**src/rtl/pwm_phase_sequencer.sv**
```systemverilog
// Half-bridge leg sequencer: PWM period counter, SPDT requests, shadowed config applied at period wrap,
// enable drain and latched fault. Outputs are registered (one cycle after inputs); CfgReady low while shadow full.
module pwm_phase_sequencer #(
    parameter int unsigned W          = 16,
    parameter int unsigned RST_PERIOD = 100,
    parameter int unsigned RST_DUTY   = 50,
    parameter int unsigned RST_DEAD   = 5
) (
    input  logic         MClk_i,
    input  logic         RstN_i,
    input  logic         Enable_i,
    input  logic         Fault_i,
    input  logic         FaultClr_i,
    input  logic         CfgValid_i,
    output logic         CfgReady_o,
    input  logic [W-1:0] CfgPeriod_i,
    input  logic [W-1:0] CfgDuty_i,
    input  logic [W-1:0] CfgDead_i,
    output logic [1:0]   SPDT_o,
    output logic [W-1:0] DeadTimeCount_o,
    output logic         PeriodStart_o,
    output logic         Running_o,
    output logic         FaultLatched_o
);

    typedef enum logic [1:0] {IDLE, RUN, DRAIN, FAULT} state_t;

    state_t         state_q, state_d;
    logic [W-1:0]   cnt_q, cnt_d;
    logic [W-1:0]   drain_q, drain_d;
    logic [W-1:0]   period_a_q, period_a_d, duty_a_q, duty_a_d, dead_a_q, dead_a_d;
    logic [W-1:0]   period_p_q, period_p_d, duty_p_q, duty_p_d, dead_p_q, dead_p_d;
    logic           pend_q, pend_d;
    logic [1:0]     spdt_q, spdt_d;
    logic           ps_q, ps_d, run_q, run_d, flt_q, flt_d;
    logic           wrap, apply, accept;

    assign wrap   = (cnt_q == period_a_q - W'(1));
    assign apply  = pend_q && ((state_q == RUN && wrap) || state_q == IDLE || state_q == FAULT);
    assign accept = CfgValid_i && !pend_q;

    always_comb begin
        state_d    = state_q;
        cnt_d      = cnt_q;
        drain_d    = drain_q;
        period_a_d = period_a_q;
        duty_a_d   = duty_a_q;
        dead_a_d   = dead_a_q;
        period_p_d = period_p_q;
        duty_p_d   = duty_p_q;
        dead_p_d   = dead_p_q;
        pend_d     = pend_q;

        if (apply) begin
            period_a_d = period_p_q;
            duty_a_d   = duty_p_q;
            dead_a_d   = dead_p_q;
            pend_d     = 1'b0;
        end
        // A period below 2 would leave no low phase to drain into; clamp on entry to the shadow.
        if (accept) begin
            period_p_d = (CfgPeriod_i < W'(2)) ? W'(2) : CfgPeriod_i;
            duty_p_d   = CfgDuty_i;
            dead_p_d   = CfgDead_i;
            pend_d     = 1'b1;
        end

        if (Fault_i) begin
            state_d = FAULT;
            cnt_d   = '0;
        end else begin
            case (state_q)
                IDLE: if (Enable_i) begin
                    state_d = RUN;
                    cnt_d   = '0;
                end
                RUN: if (!Enable_i) begin
                    state_d = DRAIN;
                    cnt_d   = '0;
                    drain_d = dead_a_q;
                end else begin
                    cnt_d = wrap ? '0 : cnt_q + W'(1);
                end
                DRAIN: if (drain_q == '0) state_d = IDLE;
                       else               drain_d = drain_q - W'(1);
                FAULT: if (FaultClr_i) state_d = IDLE;
                default: state_d = IDLE;
            endcase
        end

        spdt_d = 2'b00;
        if (state_d == RUN) spdt_d = (cnt_d < duty_a_d) ? 2'b10 : 2'b01;
        ps_d  = (state_d == RUN) && (cnt_d == '0);
        run_d = (state_d == RUN) || (state_d == DRAIN);
        flt_d = (state_d == FAULT);
    end

    always_ff @(posedge MClk_i) begin
        if (!RstN_i) begin
            state_q    <= IDLE;
            cnt_q      <= '0;
            drain_q    <= '0;
            period_a_q <= W'(RST_PERIOD);
            duty_a_q   <= W'(RST_DUTY);
            dead_a_q   <= W'(RST_DEAD);
            period_p_q <= W'(RST_PERIOD);
            duty_p_q   <= W'(RST_DUTY);
            dead_p_q   <= W'(RST_DEAD);
            pend_q     <= 1'b0;
            spdt_q     <= 2'b00;
            ps_q       <= 1'b0;
            run_q      <= 1'b0;
            flt_q      <= 1'b0;
        end else begin
            state_q    <= state_d;
            cnt_q      <= cnt_d;
            drain_q    <= drain_d;
            period_a_q <= period_a_d;
            duty_a_q   <= duty_a_d;
            dead_a_q   <= dead_a_d;
            period_p_q <= period_p_d;
            duty_p_q   <= duty_p_d;
            dead_p_q   <= dead_p_d;
            pend_q     <= pend_d;
            spdt_q     <= spdt_d;
            ps_q       <= ps_d;
            run_q      <= run_d;
            flt_q      <= flt_d;
        end
    end

    assign CfgReady_o      = !pend_q;
    assign DeadTimeCount_o = dead_a_q;
    assign SPDT_o          = spdt_q;
    assign PeriodStart_o   = ps_q;
    assign Running_o       = run_q;
    assign FaultLatched_o  = flt_q;

endmodule

```
**config.mk**
```make
export PLATFORM = ihp-sg13g2
export DESIGN_NAME = pwm_phase_sequencer
export DESIGN_NICKNAME = d
export VERILOG_FILES = /design/src/rtl/pwm_phase_sequencer.sv
export SDC_FILE = /design/constraint.sdc
export NUM_CORES = 1
export LEC_CHECK = 0
export ABC_CLOCK_PERIOD_IN_PS = 2000
export CAP_MARGIN = 10
export CORE_ASPECT_RATIO = 1.2
export CORE_UTILIZATION = 50
export DETAILED_ROUTE_END_ITERATION = 6
export DONT_BUFFER_PORTS = 1
export PLACE_DENSITY = 0.7
export RECOVER_POWER = 100
export SETUP_SLACK_MARGIN = 0.4
export SYNTH_ARGS = -nofsm -noshare
export SYNTH_HDL_FRONTEND = slang
export SYNTH_SLANG_ARGS = --single-unit
```
**constraint.sdc**
```tcl
create_clock -name MClk_i -period 2 [get_ports MClk_i]
set_input_delay 0.3 -clock MClk_i [delete_from_list [all_inputs] [get_ports MClk_i]]
set_output_delay 0.3 -clock MClk_i [all_outputs]
set_load 0.02 [all_outputs]
```
# Word-level counts from Yosys, hierarchy flattened
# Cells that the tools add are included.
# totals
reg_bits	136
input_bits	54
# classes
add_sub_neg	3
n_lt_le_gt_ge	2
n_eq_ne	9
muxes	19
bitwise	1
reduce_logical	15
# ops
cell	count
2-to-1 mux 16 bit	8
case mux 16 bit (2 select lines)	2
logical NOT 16 bit	2
subtractor 16 x 1 -> 16 bit (second input constant)	2
adder 16 x 1 -> 16 bit (second input constant)	1
equality test 16 bit	1
< comparator 16 bit	1
< comparator 16 x 2 -> 1 bit (second input constant)	1
2-to-1 mux 2 bit	6
equality test 2 bit (second input constant)	4
case mux 2 bit (4 select lines)	1
equality test 2 x 1 -> 1 bit (second input constant)	2
logical AND 1 bit	4
!= test 2 bit (second input constant)	2
AND reduction 4 bit	1
nonzero test 2 bit	2
logical OR 1 bit	3
logical NOT 2 bit	1
2-to-1 mux 1 bit	2
AND reduction 2 bit	1
logical NOT 1 bit	1
inverter 1 bit	1

# Longest topological paths before layout
# Gate-level depths: netlist (run 1).
# depth
ltp_word	9
ltp_mapped	17
mapped_depth_nobuf	13

# Least setup slack after synthesis (run 1)
# OpenSTA, ideal clock, no wires.
# synth_path
path_kind	reg2reg
startpoint	register period_a_q[1]
endpoint	register spdt_q[1], in the netlist SPDT_o[1]
setup_time_ns	0.123
arrival_time_ns	2.121
required_ns	1.877
path_slack_ns	-0.243
stages_incl_launch_ff	17
n_path_buf	3
path_cell_list	dfrbpq_1 buf_8 or4_1 nor4_1 mux2_2 nor3_2 and4_1 buf_8 or4_1 and3_1 buf_2 xor2_1 nand4_1 a21oi_1 o21ai_1 a221oi_1 nor3_2
# synth_via
elab_chain_cells	9
word_cells_on_any_way	13
cone_classes	add/sub: 1; order compare: 1; eq/ne: 1; mux: 6; reduce/logical: 4
# synth_lines
item	line_no	source
start, declared	31	logic [W-1:0] period_a_q, period_a_d, duty_a_q, duty_a_d, dead_a_q, dead_a_d;
start signal, assigned	103	period_a_q <= W'(RST_PERIOD);
start signal, assigned	118	period_a_q <= period_a_d;
subtractor 16 x 1 -> 16 bit *	38	assign wrap = (cnt_q == period_a_q - W'(1));
equality test 16 bit *	38	
branches (longest 5 deep; another with 2-to-1 mux 16 bit)	n/a	
< comparator 16 bit *	92	if (state_d == RUN) spdt_d = (cnt_d < duty_a_d) ? 2'b10 : 2'b01;
2-to-1 mux 2 bit *	92	
end signal, assigned	125	spdt_q <= spdt_d;
end, declared	34	logic [1:0] spdt_q, spdt_d;
# Mark *: on every way between the ends.
# A chain may end at the register's enable or synchronous reset.

# Worst setup path in the final report (run 1)
# layout_path
startpoint	register period_a_q[0]
endpoint	register spdt_q[1], in the netlist SPDT_o[1]
# Same word-level chain as after synthesis.

==> impl_metrics.toml, run 1 <==
[timing]
min_period_ps = 2350
grt_setup_unrepaired = "yes"
finalSetupViolCount = 18
finClkSkew_ps = 17.9
tns_ps = -1120
max_freq_mhz = 426
setup_ws_ps = -348
holdWs_ps = 10.0
fin_crit_sh_pct = 117
hold_viol_final = 0
drv_fanout = 1
slew_headroom_pct = 82.1
worstMarginPinSlew_ps = 450
slew_violations = 0

[route]
first_pass_iters = 5
routedWlPerCell_um = 24.9
drcViolationCount = 0
wl_metal2_um = 18400
drt-initial-drc-count = 428
ant_nets = 0
via_per_inst = 5.87
wl_metal3_um = 12200
finalWirelength_um = 32900
wl_metal4_um = 2270
dr_total_vias = 7763

[floorplanning]
taps = 0
initial_core_util_pct = 50.9
die-area_um2 = 41400
io_pins = 76
core-area_um2 = 27800
die_width_um = 189
die_y_um = 219
rows = 48

[worst_setup_path]
path_buf_inv = 2
critPathMaxFanout = 4
end_kind = "register"
crit_required_ps = 2230
startpoint_type = "register"
slowest_delay_ps = 270
slowest_stage = "or4_1"
path_class = "register to register"
path_cells = "nor4_2, nand4_1, buf_2, and2_1, a21o_1, or4_1, o21ai_1, a221oi_1, buf_1, or3_1, a22oi_1, a21oi_1, o21ai_1, a221oi_1, nor3_2"
cp.arrival_ps = 2580
critPathTopFamily = "simple AND/OR/NAND/NOR gates"

[global_route]
antenna_found_initial = 0
grtUsageTotal_pct = 10.3
grt_pass1_vias = 7463
grt-ovfl-total = 0
grt_pass1_wl_um = 49600
grt_max_degree = 35

[synth]
ys_seq_area_share_pct = 47.1
synth_mux_area_share_pct = 2.73
ys_warn_count = 1
synth-simple-area-share_pct = 28.1
synth_cell_types = 42
synth_xor_area_share_pct = 2.15
synthesis.area_um2 = 14200
postSynthCellCount = 924
synth_comb_area_leader = "simple AND/OR/NAND/NOR gates"
synth-compound-area-share_pct = 13.2
ys_ff_latch = 136
ys.flop_type = "dfrbpq_1"
avgSynthCellArea_um2 = 15.3

[clock_network]
cts_made_buffers = 49
cts.clk_slew.worst_paths_ps = 30
cts_tree = "built"
clock-sinks = 136
clock_path_buffers = 3
cts_root_buf = "buf_8"
h-tree-depth = 5
clkLatencyLatePin_ps = 370

[cells_and_area]
drive_above_1_share_pct = 20.0
syn_to_final_growth_pct = 36.7
fin_area_um2 = 19300
final_common_cell = "buf_1"
fin_nets = 1369
final_cell_mix = "buf_1 (211), nand2_1 (158), tiehi (136)"
utilization_pct = 69.6
diodes = 0
fin_cells = 1322

[power_and_ir_drop]
cellLeakagePower_nw = 674
p_switching_mw = 1.48
ir_drop_v = 0.0110
combPwrFrac_pct = 9.8
power_mw = 8.03
internal-power_mw = 6.55
clock_power_share_pct = 42.4
seqPwrFrac_pct = 47.8
powerDensity_nw_per_um2 = 415
swShare_pct = 18.4

[hold_path]
hold_class = "input pin to register"

[job]
cap_violations = 0

[placement]
place_congestion = 0.531
dp_cells = 1181
dp_hpwl_um = 22900
portBuffers = 0
placed_area_um2 = 15900
pre_cts_ws_ps = -310

[status]
failed_checks = "max-fanout violations, negative setup slack"
outcome = "finished with violations"
-- final timing paths --
check	startpoint	endpoint	slack, ps	cells after the start
max	period_a_q[0]	SPDT_o[1]	-350	15
min	RstN_i	period_a_q[2]	10	1
max reg2reg	period_a_q[0]	SPDT_o[1]	-350	15
min reg2reg	dead_p_q[4]	DeadTimeCount_o[4]	290	2
-- state kept, by name, summed over array words and instances (netlist names) --
name	flops
period_p_q	16
Running_o	1
pend_q	1
SPDT_o	2
duty_p_q	16
period_a_q	16
DeadTimeCount_o	16
state_q	2
cnt_q	16
duty_a_q	16
drain_q	16
PeriodStart_o	1
FaultLatched_o	1
dead_p_q	16
-- worst reg2reg max path, stage delays in order, from the launching register on --
cell,delay (ps)
dfrbpq_2,190
nor4_2,220
nand4_1,150
buf_2,120
and2_1,90
a21o_1,130
or4_1,270
o21ai_1,140
a221oi_1,130
buf_1,100
or3_1,150
a22oi_1,110
a21oi_1,100
o21ai_1,100
a221oi_1,130
nor3_2,90
-- cell usage after synthesis (12+ instances only) --
cell type	count	area share [%]
mux2_1	18	2.3
inv_1	22	0.85
buf_1	45	2.3
a21o_1	12	1.1
dfrbpq_1	136	47
nand4_1	19	1.5
xnor2_1	14	1.4
a22oi_1	25	1.9
a21oi_1	92	5.9
nand3_1	22	1.4
o21ai_1	48	3.1
buf_4	17	1.7
and2_1	27	1.7
nand2_1	195	10
nor2_1	66	3.4
nor2b_1	27	1.7
nor3_1	16	1.0
-- layer usage --
layer	global-route usage (%)	part of all wire, %
Metal2	29.1	56
Metal4	0.326	6.9
Metal5	0	0
Metal3	13.8	37
-- layout make-up --
cell class	count	area, µm²
flip-flops and latches	136	6680
multi-input cells	686	7030
clock inverters	8	43.5
fillers	1270	8440
tie cells	136	987
inverters	22	122
clock buffers	50	1510
repair buffers	284	2980
-- cells by family (layout without fill, tap and decap cells) --
family / Yosys count / in the layout
flip-flops: 136 / 136
buffers and inverters: 101 / 364
AO/OA/AOI/OAI: 189 / 189
XOR/XNOR: 21 / 21
AND/OR/NAND/NOR: 455 / 455
multiplexers: 21 / 21
other: 1 / 136
-- power groups by stage --
stage,clock network [mW],registers (mW),logic [mW]
finish,3.40,3.84,0.784
global route,3.56,3.85,0.852
global placement,0,3.86,0.490
CTS,3.42,3.84,0.683
floorplan,0,3.84,0.407
detailed placement,0,3.86,0.498
-- timing repair --
item,4_1_cts,5_1_grt
resized for setup,152,56
setup buffers,46,30
endpoints found under the hold margin,0,7
endpoints found under the setup margin,84,86
gates cloned,0,0
hold buffers,0,7
pin swaps,57,55
No activity file was read; power rests on OpenSTA's default activity.
==> inputs of run 2 (changes only) <==
--- a/config.mk
+++ b/config.mk
@@ -13,7 +13,6 @@
 export DONT_BUFFER_PORTS = 1
 export PLACE_DENSITY = 0.7
 export RECOVER_POWER = 100
-export SETUP_SLACK_MARGIN = 0.4
 export SYNTH_ARGS = -nofsm -noshare
 export SYNTH_HDL_FRONTEND = slang
 export SYNTH_SLANG_ARGS = --single-unit
==> run 2 against run 1 <==
Effect of this change:
- the run still ends with max-fanout violations, negative setup slack unresolved
- sequential cell count did not move
- sequential power about the same
- total power is 1.3% lower
- die area unchanged
- critical path depth is 1 higher
- sequential share of layout area rose by 0.93 points
- via count fell by 2.7%
- clock power is essentially flat
- largest cell class unchanged
- first-iteration DRC count rose by 1.4%
- clock-buffer cell count shrank 1
- hold slack got worse by 5.2 ps
- register-to-register slack worse by 20 ps
==> impl_metrics.toml, run 2 (synthesis gave the netlist of run 1 again) <==
[cells_and_area]
fin_nets = 1339
final_cell_mix = "buf_1 (189), nand2_1 (166), tiehi (136)"
final_common_cell = "buf_1"
diodes = 0
utilization_pct = 67.8
syn_to_final_growth_pct = 33.0
drive_above_1_share_pct = 16.0

[route]
drt-initial-drc-count = 434
routedWlPerCell_um = 24.2
finalWirelength_um = 31200
first_pass_iters = 4
drcViolationCount = 0
via_per_inst = 5.85
ant_nets = 0
dr_total_vias = 7552

[global_route]
grt_max_degree = 35
grtUsageTotal_pct = 9.69
grt_pass1_wl_um = 46600
grt-ovfl-total = 0
grt_pass1_vias = 7278
antenna_found_initial = 0

[power_and_ir_drop]
powerDensity_nw_per_um2 = 421
cellLeakagePower_nw = 698
ir_drop_v = 0.00668
power_mw = 7.92

[floorplanning]
initial_core_util_pct = 50.9
rows = 48
taps = 0
die-area_um2 = 41400
core-area_um2 = 27800
io_pins = 76
die_y_um = 219
die_width_um = 189

[worst_setup_path]
path_cells = "nor4_2, nand4_1, buf_2, and2_1, a21o_1, or4_1, buf_1, o21ai_1, a221oi_1, buf_1, or3_1, a22oi_1, a21oi_1, o21ai_1, a221oi_1, nor3_2"
critPathMaxFanout = 4
slowest_delay_ps = 220
end_kind = "register"
cp.arrival_ps = 2610
slowest_stage = "or4_1"
crit_required_ps = 2250
startpoint_type = "register"
path_class = "register to register"

[placement]
pre_cts_ws_ps = -290
place_congestion = 0.497
portBuffers = 0
dp_hpwl_um = 22400

[timing]
max_freq_mhz = 423
slew_violations = 0
setup_ws_ps = -365
tns_ps = -6350
min_period_ps = 2360
drv_fanout = 1
fin_crit_sh_pct = 118
worstMarginPinSlew_ps = 375
finClkSkew_ps = 22.2
grt_setup_unrepaired = "yes"
hold_viol_final = 0
slew_headroom_pct = 85.0
finalSetupViolCount = 38

[clock_network]
cts_made_buffers = 49
clkLatencyLatePin_ps = 380
clock-sinks = 136
cts_root_buf = "buf_8"
h-tree-depth = 5
cts_tree = "built"
cts.clk_slew.worst_paths_ps = 20
clock_path_buffers = 3

[status]
outcome = "finished with violations"
failed_checks = "max-fanout violations, negative setup slack"

[job]
cap_violations = 0

[hold_path]
hold_class = "input pin to register"
[run 2: report_power, final]
part,internal (mW),switching [mW],total [mW]
Clock,2.38,1.03,3.41
Sequential,3.78,0.0548,3.84
Combinational,0.309,0.363,0.672
[run 2: layer usage]
layer	part of all wire, %	vias to the layer above	wire length [µm]	track usage [%]
Metal1	-	3855	-	-
Metal2	57	3435	17700	26.6
Metal3	38	262	11900	13.6
Metal4	5.1	0	1590	0.0870
Metal5	0	-	0	0
[run 2: path summary, 6_finish.rpt]
kind	start	end	slack [ps]	cells past startpoint
worst min-delay path	RstN_i	DeadTimeCount_o[0]	5	1
worst max-delay path	period_a_q[1]	SPDT_o[1]	-360	16
worst min register to register	dead_p_q[14]	DeadTimeCount_o[14]	300	2
worst max register to register	period_a_q[1]	SPDT_o[1]	-360	16
[run 2: stage by stage]
| stage | std cells | cell area (µm²) | hold WS, ps |
|---|---|---|---|
| 2_1_floorplan | 1059 | 15100 | 273 |
| 3_3_place_gp | 1186 | 15900 | 285 |
| 3_5_place_dp | 1186 | 15900 | 287 |
| 4_1_cts | 1256 | 17600 | 2.85 |
| 5_1_grt | 1291 | 18800 | -1.49 |
| 6_report | 1291 | 18800 | 4.82 |
[run 2: repair_timing]
item,CTS,global route
gates resized for setup,17,125
hold buffers,0,18
setup buffers,13,17
setup endpoints to repair,28,57
pin swaps,14,75
hold endpoints to repair,0,18
[run 2: area by class of cell]
| cell class | instances | area [µm²] |
|---|---|---|
| Clock buffer | 49 | 1500 |
| Clock inverter | 8 | 43.5 |
| Fill cell | 1304 | 8960 |
| Inverter | 22 | 120 |
| Multi-Input combinational cell | 686 | 6900 |
| Sequential cell | 136 | 6670 |
| Tie cell | 136 | 987 |
| Timing Repair Buffer | 254 | 2600 |
[run 2: critical path: cells and delay by family (launching register included)]
kind | cells | cell delay (ps)
and+or+nand+nor | 6 | 920
AOI/OAI and AO/OA | 7 | 850
buffers and inverters | 3 | 310
DFF | 1 | 190
==> inputs of run 3 (changes only) <==
--- a/config.mk
+++ b/config.mk
@@ -11,6 +11,7 @@
 export CORE_UTILIZATION = 50
 export DETAILED_ROUTE_END_ITERATION = 6
 export DONT_BUFFER_PORTS = 1
+export GPL_TIMING_DRIVEN = 0
 export PLACE_DENSITY = 0.7
 export RECOVER_POWER = 100
 export SYNTH_ARGS = -nofsm -noshare
==> run 3 against run 2 <==
Effect of this change:
- critical endpoint unchanged
- worst setup slack lost 84 ps
- critical path type unchanged
- first-iteration DRC count grew 20%
- the run still ends with max-fanout violations, negative setup slack unresolved
- sequential power is essentially flat
- largest cell class unchanged
==> impl_metrics.toml, run 3 (synthesis gave the netlist of run 1 again) <==
[power_and_ir_drop]
powerDensity_nw_per_um2 = 425
ir_drop_v = 0.0128
cellLeakagePower_nw = 702

[clock_network]
cts_tree = "built"
cts.clk_slew.worst_paths_ps = 20
cts_root_buf = "buf_8"
clock-sinks = 136
clkLatencyLatePin_ps = 370
h-tree-depth = 5
clock_path_buffers = 3
cts_made_buffers = 49

[cells_and_area]
diodes = 0
final_common_cell = "nand2_1"
drive_above_1_share_pct = 18.9
fillers = 1309
fin_nets = 1289
final_cell_mix = "nand2_1 (165), tiehi (136), buf_1 (135)"
fin_area_um2 = 18800
syn_to_final_growth_pct = 33.0
utilization_pct = 67.8

[global_route]
grt_pass1_vias = 7287
grt_max_degree = 17
antenna_found_initial = 0
grt-ovfl-total = 0
grtUsageTotal_pct = 10.7
grt_pass1_wl_um = 50200

[worst_setup_path]
cp.arrival_ps = 2690
path_class = "register to register"
slowest_delay_ps = 260
setup.worst_path.end = "SPDT_o[1]"
r2r-end = "SPDT_o[1]"
regToRegSetupSlack_ps = -450
crit_required_ps = 2240
slowest_stage = "and4_2"
path_cells = "buf_4, nor2b_1, nand4_1, nor2b_2, a221oi_1, and4_2, nor2_2, buf_16, a221oi_1, or4_1, nand4_1, a21oi_1, o21ai_1, a221oi_1, nor3_2"
reg2reg_from = "cnt_q[13]"
end_kind = "register"
crit_top_cell = "a221oi_1"
worstSetupStartpoint = "cnt_q[13]"
critPathMaxFanout = 8
ff2ff_path_depth = 15
startpoint_type = "register"

[floorplanning]
rows = 48
die-area_um2 = 41400
die_width_um = 189
taps = 0
io_pins = 76
initial_core_util_pct = 50.9
core-area_um2 = 27800
die_y_um = 219

[route]
dr_total_vias = 7430
drt-initial-drc-count = 521
finalWirelength_um = 33800
first_pass_iters = 5
routedWlPerCell_um = 27.2
via_per_inst = 5.99
ant_nets = 0
drcViolationCount = 0

[status]
failed_checks = "max-fanout violations, negative setup slack"
outcome = "finished with violations"

[timing]
grt_setup_unrepaired = "yes"
drv_fanout = 1
max_freq_mhz = 408
slew_violations = 0
setup_ws_ps = -448
finClkSkew_ps = 10.5
finalSetupViolCount = 38
fin_crit_sh_pct = 122
hold_viol_final = 0
slew_headroom_pct = 88.1
worstMarginPinSlew_ps = 298
min_period_ps = 2450

[job]
cap_violations = 0

[hold_path]
hold_class = "input pin to register"

[placement]
dp_hpwl_um = 24700
portBuffers = 0
placed_area_um2 = 15500
place_congestion = 0.507
==> run 3: cell types whose count changed in the layout (fill, tap and decap cells not counted), moves of 4 or more <==
| cell | change |
|---|---|
| buf_2 | -8 |
| buf_4 | +17 |
| buf_1 | -54 |
| mux2_1 | -4 |
| dlygate4sd3_1 | -16 |
| dfrbpq_2 | +7 |
| buf_16 | +10 |
| dfrbpq_1 | -7 |
| nor2_1 | +4 |
| mux2_2 | +4 |
| nor2_2 | -4 |
==> run 3: metal layers <==
layer   vias to the layer above  routed length, µm  track usage, %  share of wire [%]
Metal2                     3383              18200            29.1                 54
Metal3                      293              13100            14.9                 39
Metal4                        8               2370           0.598                7.0
Metal1                     3746                  -               -                  -
Metal5                        -                 90               0               0.27
==> run 3: critical path: cells and delay by family, from the launching register on <==
kind / cells / cell delay, ps
AOI/OAI and AO/OA: 5 / 830
and+or+nand+nor: 8 / 1110
DFF: 1 / 170
buffers and inverters: 2 / 210
==> run 3: per-stage QoR <==
step                      worst slack, ps  hold slack (ps)  TNS, ps  power, mW  cells
after detailed placement             -929              290   -28580       4.39   1109
after global placement               -483              286    -7500       4.34   1059
after floorplan                      -178              273     -355       4.22   1059
after CTS                            -390             17.5    -4000       7.87   1218
final                                -448             36.4    -2550       8.01   1241
after global routing                 -538            -1.87    -7560       8.24   1241
==> run 3: power breakdown <==
| group | internal, mW | total (mW) | switching, mW |
|---|---|---|---|
| Sequential | 3.78 | 3.84 | 0.0533 |
| Combinational | 0.373 | 0.794 | 0.421 |
| Clock | 2.38 | 3.38 | 1.00 |
==> run 3: timing repair <==
action                                 in CTS  in global routing
pin swaps                                  32                 61
setup endpoints to repair                  65                 58
endpoints found under the hold margin       0                  2
hold buffers                                0                  2
setup buffers                              59                 30
gates resized for setup                    51                138
==> run 3: how the worst min path moves through the flow <==
stage              startpoint             end  slack (ps)  cells after the start
6_report         CfgDuty_i[7]     duty_p_q[7]          40                      2
3_3_place_gp     duty_p_q[13]    duty_p_q[13]         290                      2
4_1_cts         CfgDead_i[10]    dead_p_q[10]          20                      2
5_1_grt         CfgDuty_i[15]    duty_p_q[15]          -2                      2
3_5_place_dp   period_p_q[10]  period_p_q[10]         290                      2
2_1_floorplan   period_p_q[0]   period_p_q[0]         270                      2
==> run 3: final cells by class <==
cell class                      instances  area (µm²)  share of cell area [%]
Timing Repair Buffer                  132        1680                    8.93
Multi-Input combinational cell        686        6890                    36.6
Inverter                               22         120                   0.636
Clock buffer                           49        1500                    7.99
Sequential cell                       136        6680                    35.5
Buffer                                 72         918                    4.88
Clock inverter                          8        43.5                   0.231
Tie cell                              136         987                    5.24
